[src/rtl/interval_timer_pkg.sv]
// Shared constants and types for the interval timer.
// It provides the interval selectors, the default durations and the countdown state.
package interval_timer_pkg;

    localparam int SEL_BASE = 0;
    localparam int SEL_EXT  = 1;
    localparam int SEL_YEL  = 2;

    localparam int DEF_BASE = 6;
    localparam int DEF_EXT  = 3;
    localparam int DEF_YEL  = 2;

    typedef enum logic {
        IDLE = 1'b0,
        RUN  = 1'b1
    } timer_state_e;

endpackage

[src/rtl/interval_param_store.sv]
// Programmable duration registers with zero clamping and out-of-range write rejection.
// Provides a registered readback and a combinational read port for timer loads.
module interval_param_store
    import interval_timer_pkg::*;
#(
    parameter int WIDTH         = 4,
    parameter int NUM_INTERVALS = 3,
    parameter int SEL_WIDTH     = 2,
    parameter logic [NUM_INTERVALS*WIDTH-1:0] DEFAULT_VALUES =
        {WIDTH'(DEF_YEL), WIDTH'(DEF_EXT), WIDTH'(DEF_BASE)}
) (
    input  logic                 clk,
    input  logic                 rst,
    input  logic                 prog,
    input  logic [SEL_WIDTH-1:0] tp_sel,
    input  logic [WIDTH-1:0]     time_value,
    input  logic [SEL_WIDTH-1:0] interval,
    output logic [WIDTH-1:0]     value,
    output logic [WIDTH-1:0]     rd_value,
    output logic                 rd_valid
);

    logic [WIDTH-1:0] param_q [NUM_INTERVALS];
    logic [WIDTH-1:0] param_d [NUM_INTERVALS];
    logic [WIDTH-1:0] value_q;
    logic [WIDTH-1:0] value_d;

    function automatic logic [WIDTH-1:0] clamp_zero(input logic [WIDTH-1:0] v);
        return (v == '0) ? WIDTH'(1) : v;
    endfunction

    // Selectors that match no slot simply fall through, rejecting the write.
    always_comb begin
        for (int i = 0; i < NUM_INTERVALS; i++) begin
            param_d[i] = param_q[i];
            if (prog && (tp_sel == SEL_WIDTH'(i))) begin
                param_d[i] = clamp_zero(time_value);
            end
        end
    end

    always_comb begin
        rd_value = '1;
        rd_valid = 1'b0;
        for (int i = 0; i < NUM_INTERVALS; i++) begin
            if (interval == SEL_WIDTH'(i)) begin
                rd_value = param_q[i];
                rd_valid = 1'b1;
            end
        end
        value_d = rd_value;
    end

    always_ff @(posedge clk) begin
        if (rst) begin
            for (int i = 0; i < NUM_INTERVALS; i++) begin
                param_q[i] <= DEFAULT_VALUES[i*WIDTH +: WIDTH];
            end
            value_q <= '0;
        end else begin
            for (int i = 0; i < NUM_INTERVALS; i++) begin
                param_q[i] <= param_d[i];
            end
            value_q <= value_d;
        end
    end

    assign value = value_q;

endmodule

[src/rtl/interval_timer.sv]
// Timing-parameter store plus a one-second countdown with a single-cycle expiry pulse.
// A start always outranks a tick, so a start in the final-tick cycle is a plain restart.
module interval_timer
    import interval_timer_pkg::*;
#(
    parameter int WIDTH         = 4,
    parameter int NUM_INTERVALS = 3,
    parameter int SEL_WIDTH     = 2,
    parameter logic [NUM_INTERVALS*WIDTH-1:0] DEFAULT_VALUES =
        {WIDTH'(DEF_YEL), WIDTH'(DEF_EXT), WIDTH'(DEF_BASE)}
) (
    input  logic                 clock,
    input  logic                 Reset_Sync,
    input  logic                 Prog_Sync,
    input  logic [SEL_WIDTH-1:0] TP_Selector,
    input  logic [WIDTH-1:0]     Time_Value,
    input  logic [SEL_WIDTH-1:0] Interval,
    input  logic                 Start_Timer,
    input  logic                 One_Hz_Enable,
    output logic [WIDTH-1:0]     Value,
    output logic [WIDTH-1:0]     Remaining,
    output logic                 Busy,
    output logic                 Expired
);

    logic [WIDTH-1:0] load_value;
    logic             load_valid;

    timer_state_e     state_q, state_d;
    logic [WIDTH-1:0] remaining_q, remaining_d;
    logic             expired_q, expired_d;

    interval_param_store #(
        .WIDTH          (WIDTH),
        .NUM_INTERVALS  (NUM_INTERVALS),
        .SEL_WIDTH      (SEL_WIDTH),
        .DEFAULT_VALUES (DEFAULT_VALUES)
    ) u_store (
        .clk        (clock),
        .rst        (Reset_Sync),
        .prog       (Prog_Sync),
        .tp_sel     (TP_Selector),
        .time_value (Time_Value),
        .interval   (Interval),
        .value      (Value),
        .rd_value   (load_value),
        .rd_valid   (load_valid)
    );

    // load_value is the pre-write parameter, so a same-cycle program never leaks into a start.
    always_comb begin
        state_d     = state_q;
        remaining_d = remaining_q;
        expired_d   = 1'b0;
        if (Start_Timer) begin
            if (load_valid) begin
                remaining_d = load_value;
                state_d     = RUN;
            end
        end else if ((state_q == RUN) && One_Hz_Enable) begin
            if (remaining_q > WIDTH'(1)) begin
                remaining_d = remaining_q - WIDTH'(1);
            end else begin
                remaining_d = '0;
                state_d     = IDLE;
                expired_d   = 1'b1;
            end
        end
    end

    always_ff @(posedge clock) begin
        if (Reset_Sync) begin
            state_q     <= IDLE;
            remaining_q <= '0;
            expired_q   <= 1'b0;
        end else begin
            state_q     <= state_d;
            remaining_q <= remaining_d;
            expired_q   <= expired_d;
        end
    end

    assign Remaining = remaining_q;
    assign Busy      = (state_q == RUN);
    assign Expired   = expired_q;

endmodule

[config.mk]
export PLATFORM = ihp-sg13g2
export DESIGN_NAME = interval_timer
export DESIGN_NICKNAME = d
export VERILOG_FILES = /design/src/rtl/interval_timer_pkg.sv /design/src/rtl/interval_param_store.sv /design/src/rtl/interval_timer.sv
export SDC_FILE = /design/constraint.sdc
export NUM_CORES = 1
export LEC_CHECK = 0
export BUFFER_PORTS_ARGS = -buffer_cell sg13g2_buf_2
export CORE_AREA = 17 17 80 83
export CTS_CLUSTER_DIAMETER = 100
export DETAILED_ROUTE_END_ITERATION = 7
export DIE_AREA = 0 0 97 100
export PLACE_DENSITY = 0.79
export SYNTH_ARGS = -nofsm -noshare
export SYNTH_HDL_FRONTEND = slang
export SYNTH_SLANG_ARGS = --single-unit
[constraint.sdc]
create_clock -name clock -period 1.21 [get_ports clock]
set_clock_uncertainty 0.05 [all_clocks]
set_input_delay 0.3025 -clock clock [delete_from_list [all_inputs] [get_ports clock]]
set_output_delay 0.3025 -clock clock [all_outputs]
set_load 0.005 [all_outputs]
==> impl_metrics.ini, run 1 <==
[pwr]
p_int_uw = 1160
pwr-share-clk = 0.173
p_comb_frac = 0.101
power.density_mw_per_mm2 = 565
switching_share = 0.170
p_sw_uw = 238
power_leakage_uw = 0.0939
ir_worst_vdd_mv = 3.99
seq_power_share = 0.726

[timing]
finalCritPeriodShare = 0.820
fin_hold_ws_ps = 225
fin_setup_tns_ps = 0
slew_headroom = 0.919
clock.fmax_mhz = 1010
worstMarginPinSlew_ps = 204
period_needed_ps = 992
rsz0062_at_grt = no
finalHoldViolCount = 0
slew_viol_final = 0
drv_fanout = 0
finalSetupViolations = 0

[floorplanning]
core_area_mm2 = 0.00377
row_count = 16
fp.dieArea_mm2 = 0.00970
start_util = 0.551
well_tap_count = 0
io_pins = 23
dieHeight_um = 100
die_width_um = 97

[global_route]
first_global_vias = 941
antenna_found_initial = 0
track_usage = 0.0529
grt_max_degree = 9
grt.overflow.total = 0
grt_pass1_wl_um = 5530

[hold_path]
whs_endpoint = u_store.value[1]
hold_depth = 2
min_from = Reset_Sync
hold_path.class = in2reg

[clocking]
clk_latency_ps = 200
cts_setup_buffers = 0
cts_buffers = 5
root_buffer = buf_2
cts_tree = done
clkSlewWorstSetupHoldPaths_ps = 60
cts_num_sinks = 22
cts_buffer_depth = 2
h-tree-depth = 2
cts_resized = 0
postCtsHoldBufs = 0

[place]
gp_congestion = 0.490
port-buffer-count = 22
hpwl_um = 2640

[run_status]
status = completed

[critical_path]
r2r-start = Busy
ff2ff_path_depth = 4
r2r_slack_ps = 220
cp_max_fo = 4
critPathRequiredTime_ps = 1250
r2r_end = Remaining[1]
crit_type = reg2reg
end_kind = flip-flop
worstPathArrival_ps = 1030
start_kind = flip-flop

[detailed_routing]
wl_per_cell_um = 19.6
wirelength_um = 3250
viasPerCell = 5.07
drtIter0Drc = 64
route.detailed.drc = 0
num_vias = 842
drtAntennaViolNets = 0
firstDrtPassIters = 4

[synth]
synth_seq_area_share = 0.518
ys_types = 26
synthCells = 116
syn_area_mm2 = 0.00208
ys_ff_latch = 22
synth_warnings = 2
syn_area_per_cell_um2 = 17.9

[finish]
fill_cells = 188
final_util = 0.654
layout-drive-gt1-share = 0.169
nNetsFinal = 179
areaGrowthSynthToFinish_pct = 18.7
diodes = 0
final-seq-area_mm2 = 0.00108
multiInputGateArea_um2 = 902

[flow_run]
maxCapViolCount = 0
worst max-delay path by stage:
stage / from / endpoint / slack (ps) / cells past startpoint
after floorplan: Prog_Sync / u_store.param_q[0][2] / 160 / 4
after global routing: Busy / Remaining[1] / 120 / 4
after CTS: Busy / Remaining[1] / 210 / 4
after detailed placement: Start_Timer / Remaining[1] / 70 / 5
final: Busy / Remaining[1] / 220 / 4
after global placement: Start_Timer / Remaining[1] / 120 / 5
per-stage QoR:
step                cell area [um2]  setup slack [ps]  instances  power [uW]
CTS                            2470               206        166        1400
detailed placement             2410              73.4        159        1170
global route                   2470               124        166        1460
global placement               2410               120        159        1170
floorplan                      2230               160        137        1120
finish                         2470               218        166        1400
final cells by class:
class / count / area share
flip-flops and latches: 22 / 0.437
multi-input cells: 82 / 0.365
tie cells: 22 / 0.0647
clock buffers: 5 / 0.0184
repair buffers: 29 / 0.101
clock inverters: 2 / 0.00441
inverters: 4 / 0.00882
state kept, by name, indices dropped and copies added (netlist names):
register and flops:
u_store.param_q 12, u_store.value 4, Expired 1, Busy 1, Remaining 4
critical path, stage by stage, from the launching register on:
cell and delay [ps]:
dfrbpq_1 230, nand3b_1 160, or3_1 190, nor4_1 130
or3_1 120
cell families after synthesis:
logic type             after synthesis  synth area share
AO/OA/AOI/OAI                       12            0.0558
XOR/XNOR                             1           0.00698
buffers and inverters               11            0.0445
flip-flops                          22             0.518
multiplexers                        15             0.131
other                                1           0.00349
AND/OR/NAND/NOR                     54             0.240
cell usage in the layout (no fill, tap or decap), drive strengths merged:
cell | Yosys | layout
a221oi | 1 | 1
xnor2 | 1 | 1
nor3 | 5 | 5
and2 | 1 | 1
nand2 | 6 | 6
nand3 | 1 | 1
nor2b | 8 | 8
inv | 4 | 6
a21oi | 4 | 4
buf | 7 | 34
nor4 | 3 | 3
or3 | 2 | 2
mux2 | 15 | 15
nor2 | 10 | 10
a22oi | 1 | 1
nand2b | 4 | 4
dfrbpq | 22 | 22
or2 | 8 | 8
tiehi | 1 | 22
or4 | 2 | 2
o21ai | 6 | 6
nand4 | 1 | 1
nand3b | 3 | 3
routing by layer:
metal	track usage	vias up	wire, um
Metal5	0	-	0
Metal3	0.0733	8	1300
Metal1	-	492	-
Metal4	0.00213	0	35
Metal2	0.148	342	1920
cell usage after synthesis:
cell type,number,area [um2]
dfrbpq_1,22,1080
mux2_1,15,272
nor2_1,10,72.6
nor2b_1,8,72.6
or2_1,8,72.6
nand2_1,6,43.5
o21ai_1,6,54.4
nor3_1,5,45.4
a21oi_1,4,36.3
buf_1,4,29.0
inv_1,4,21.8
nand2b_1,4,36.3
nand3b_1,3,38.1
nor4_1,3,32.7
buf_2,2,18.1
or3_1,2,25.4
a221oi_1,1,14.5
a22oi_1,1,10.8
and2_1,1,9.07
buf_8,1,23.6
nand3_1,1,9.07
nand4_1,1,10.9
or4_1,1,14.5
or4_2,1,16.3
tiehi,1,7.26
xnor2_1,1,14.5
power by group through the flow:
stage                     Sequential (uW)  Combinational, uW  Clock [uW]
after floorplan                      1030               94.3           0
after global placement               1030                136           0
after detailed placement             1030                140           0
after CTS                            1010                140         251
after global routing                 1010                158         286
final                                1010                140         242
No activity file was read; power rests on OpenSTA's default activity.
==> run 2, diff against run 1 <==
Settings changed: CORE_AREA 17 17 80 83 to default, CORE_MARGIN from default to 17, CORE_UTILIZATION from default to 49, DIE_AREA 0 0 97 100 to default, PLACE_DENSITY 0.79 to 0.77.
Clock period 1.21 ns to 0.8 ns, I/O delays scaled along.
==> impl_metrics.ini, run 2 (synthesized netlist as in run 1, its figures left out) <==
[run_status]
status = complete, but fails checks
violations = negative setup slack

[pwr]
total_power_uw = 2170
pwr-share-clk = 0.165
ir_worst_vdd_mv = 5.85
seq_power_share = 0.705
power.density_mw_per_mm2 = 784
p_int_uw = 1800
switching_share = 0.170
p_sw_uw = 370
power_leakage_uw = 0.0858
p_comb_frac = 0.130

[global_route]
grt_max_degree = 9
grt_pass1_wl_um = 5980
antenna_found_initial = 0
grt.overflow.total = 0
track_usage = 0.0559
first_global_vias = 1058

[critical_path]
cp_slowest_cell = or3_1
crit_start = Busy
path_delay_family = simple AND/OR/NAND/NOR gates
crit_type = reg2reg
start_kind = flip-flop
ff2ff_path_depth = 4
r2r-start = Busy
cp_max_fo = 4
crit_buf_inv = 0
worstPathArrival_ps = 940
end_kind = flip-flop
path_cells = nand3b_1 -> or3_1 -> mux2_1 -> o21ai_1
r2r_slack_ps = -110
r2r_end = Remaining[0]
cpPeakStageDelay_ps = 210
critPathRequiredTime_ps = 830

[timing]
setup_ws_ps = -115
worstMarginPinSlew_ps = 218
finalHoldViolCount = 0
slew_viol_final = 0
fin_hold_ws_ps = 133
slew_headroom = 0.913
clock.fmax_mhz = 1090
finalCritPeriodShare = 1.14
finalSetupViolations = 9
period_needed_ps = 915
rsz0062_at_grt = yes
drv_fanout = 0

[finish]
top_register = u_store.param_q
layout_commonest_cell = buf_2
diodes = 0
layout-drive-gt1-share = 0.219
areaGrowthSynthToFinish_pct = 33.4
stdcell_count = 192
largest_reg_flops = 12
nNetsFinal = 205
mostFrequentLayoutCells = buf_2 (29), buf_1 (25), tiehi (22)

[detailed_routing]
route.detailed.drc = 0
num_vias = 954
drtIter0Drc = 59
drtAntennaViolNets = 0
wirelength_um = 3470
firstDrtPassIters = 4
viasPerCell = 4.97
wl_per_cell_um = 18.1

[hold_path]
hold_depth = 2
hold_path.class = in2reg
min_from = Reset_Sync
whs_endpoint = u_store.value[1]

[clocking]
clk_latency_ps = 200
postCtsHoldBufs = 0
cts_num_sinks = 22
cts_buffer_depth = 2
clkSlewWorstSetupHoldPaths_ps = 60
cts_tree = done
h-tree-depth = 2
cts_buffers = 5
root_buffer = buf_2

[flow_run]
maxCapViolCount = 0

[floorplanning]
dieHeight_um = 99.1
io_pins = 23
well_tap_count = 0
core_area_mm2 = 0.00392
fp.dieArea_mm2 = 0.00983
die_width_um = 99.1
row_count = 16
start_util = 0.531

[place]
port-buffer-count = 22
gp_congestion = 0.528
placed_cells = 181
hpwl_um = 2740
## run 2: routing by layer
| layer | track usage | up-vias | wire, um |
|---|---|---|---|
| Metal1 | - | 540 | - |
| Metal2 | 0.150 | 384 | 1970 |
| Metal3 | 0.0802 | 26 | 1380 |
| Metal4 | 0.00252 | 4 | 126 |
| Metal5 | 0 | - | 7 |
## run 2: worst reg2reg max path, stage delays in order, from the launching register on
cell and delay (ps):
dfrbpq_1 200, nand3b_1 140, or3_1 210, mux2_1 120, o21ai_1 80
## run 2: power groups by stage
| stage | clock, uW | combinational, uW | sequential, uW |
|---|---|---|---|
| floorplan | 0 | 157 | 1550 |
| global placement | 0 | 241 | 1550 |
| detailed placement | 0 | 248 | 1550 |
| CTS | 381 | 269 | 1530 |
| global route | 420 | 317 | 1530 |
| finish | 359 | 283 | 1530 |
## run 2: through the flow
step	TNS (ps)	util	instance area [um2]	setup WS (ps)
global placement	-2210	0.663	2600	-167
CTS	-529	0.698	2730	-110
finish	-450	0.708	2770	-115
detailed placement	-2500	0.663	2600	-197
floorplan	-504	-	2300	-141
global route	-1030	0.708	2770	-148
## run 2: worst max-delay path by stage
stage              endpoint  slack, ps  cells after the start
2_1_floorplan  Remaining[1]       -140                      5
3_3_place_gp   Remaining[1]       -170                      5
3_5_place_dp   Remaining[1]       -200                      5
4_1_cts        Remaining[0]       -110                      4
5_1_grt        Remaining[1]       -150                      4
6_report       Remaining[0]       -110                      4
## run 2: timing repair
action,4_1_cts,5_1_grt
setup buffers,3,1
endpoints found under the setup margin,10,11
resized for setup,7,4
hold endpoints to repair,0,0
pin swaps,3,1
## run 2: layout make-up
cell class                      instances  area [um2]
Tie cell                               22         160
Timing Repair Buffer                   55         523
Fill cell                             197        1140
Inverter                                4        23.6
Clock buffer                            5        45.4
Multi-Input combinational cell         82         931
Clock inverter                          2        10.9
Sequential cell                        22        1080
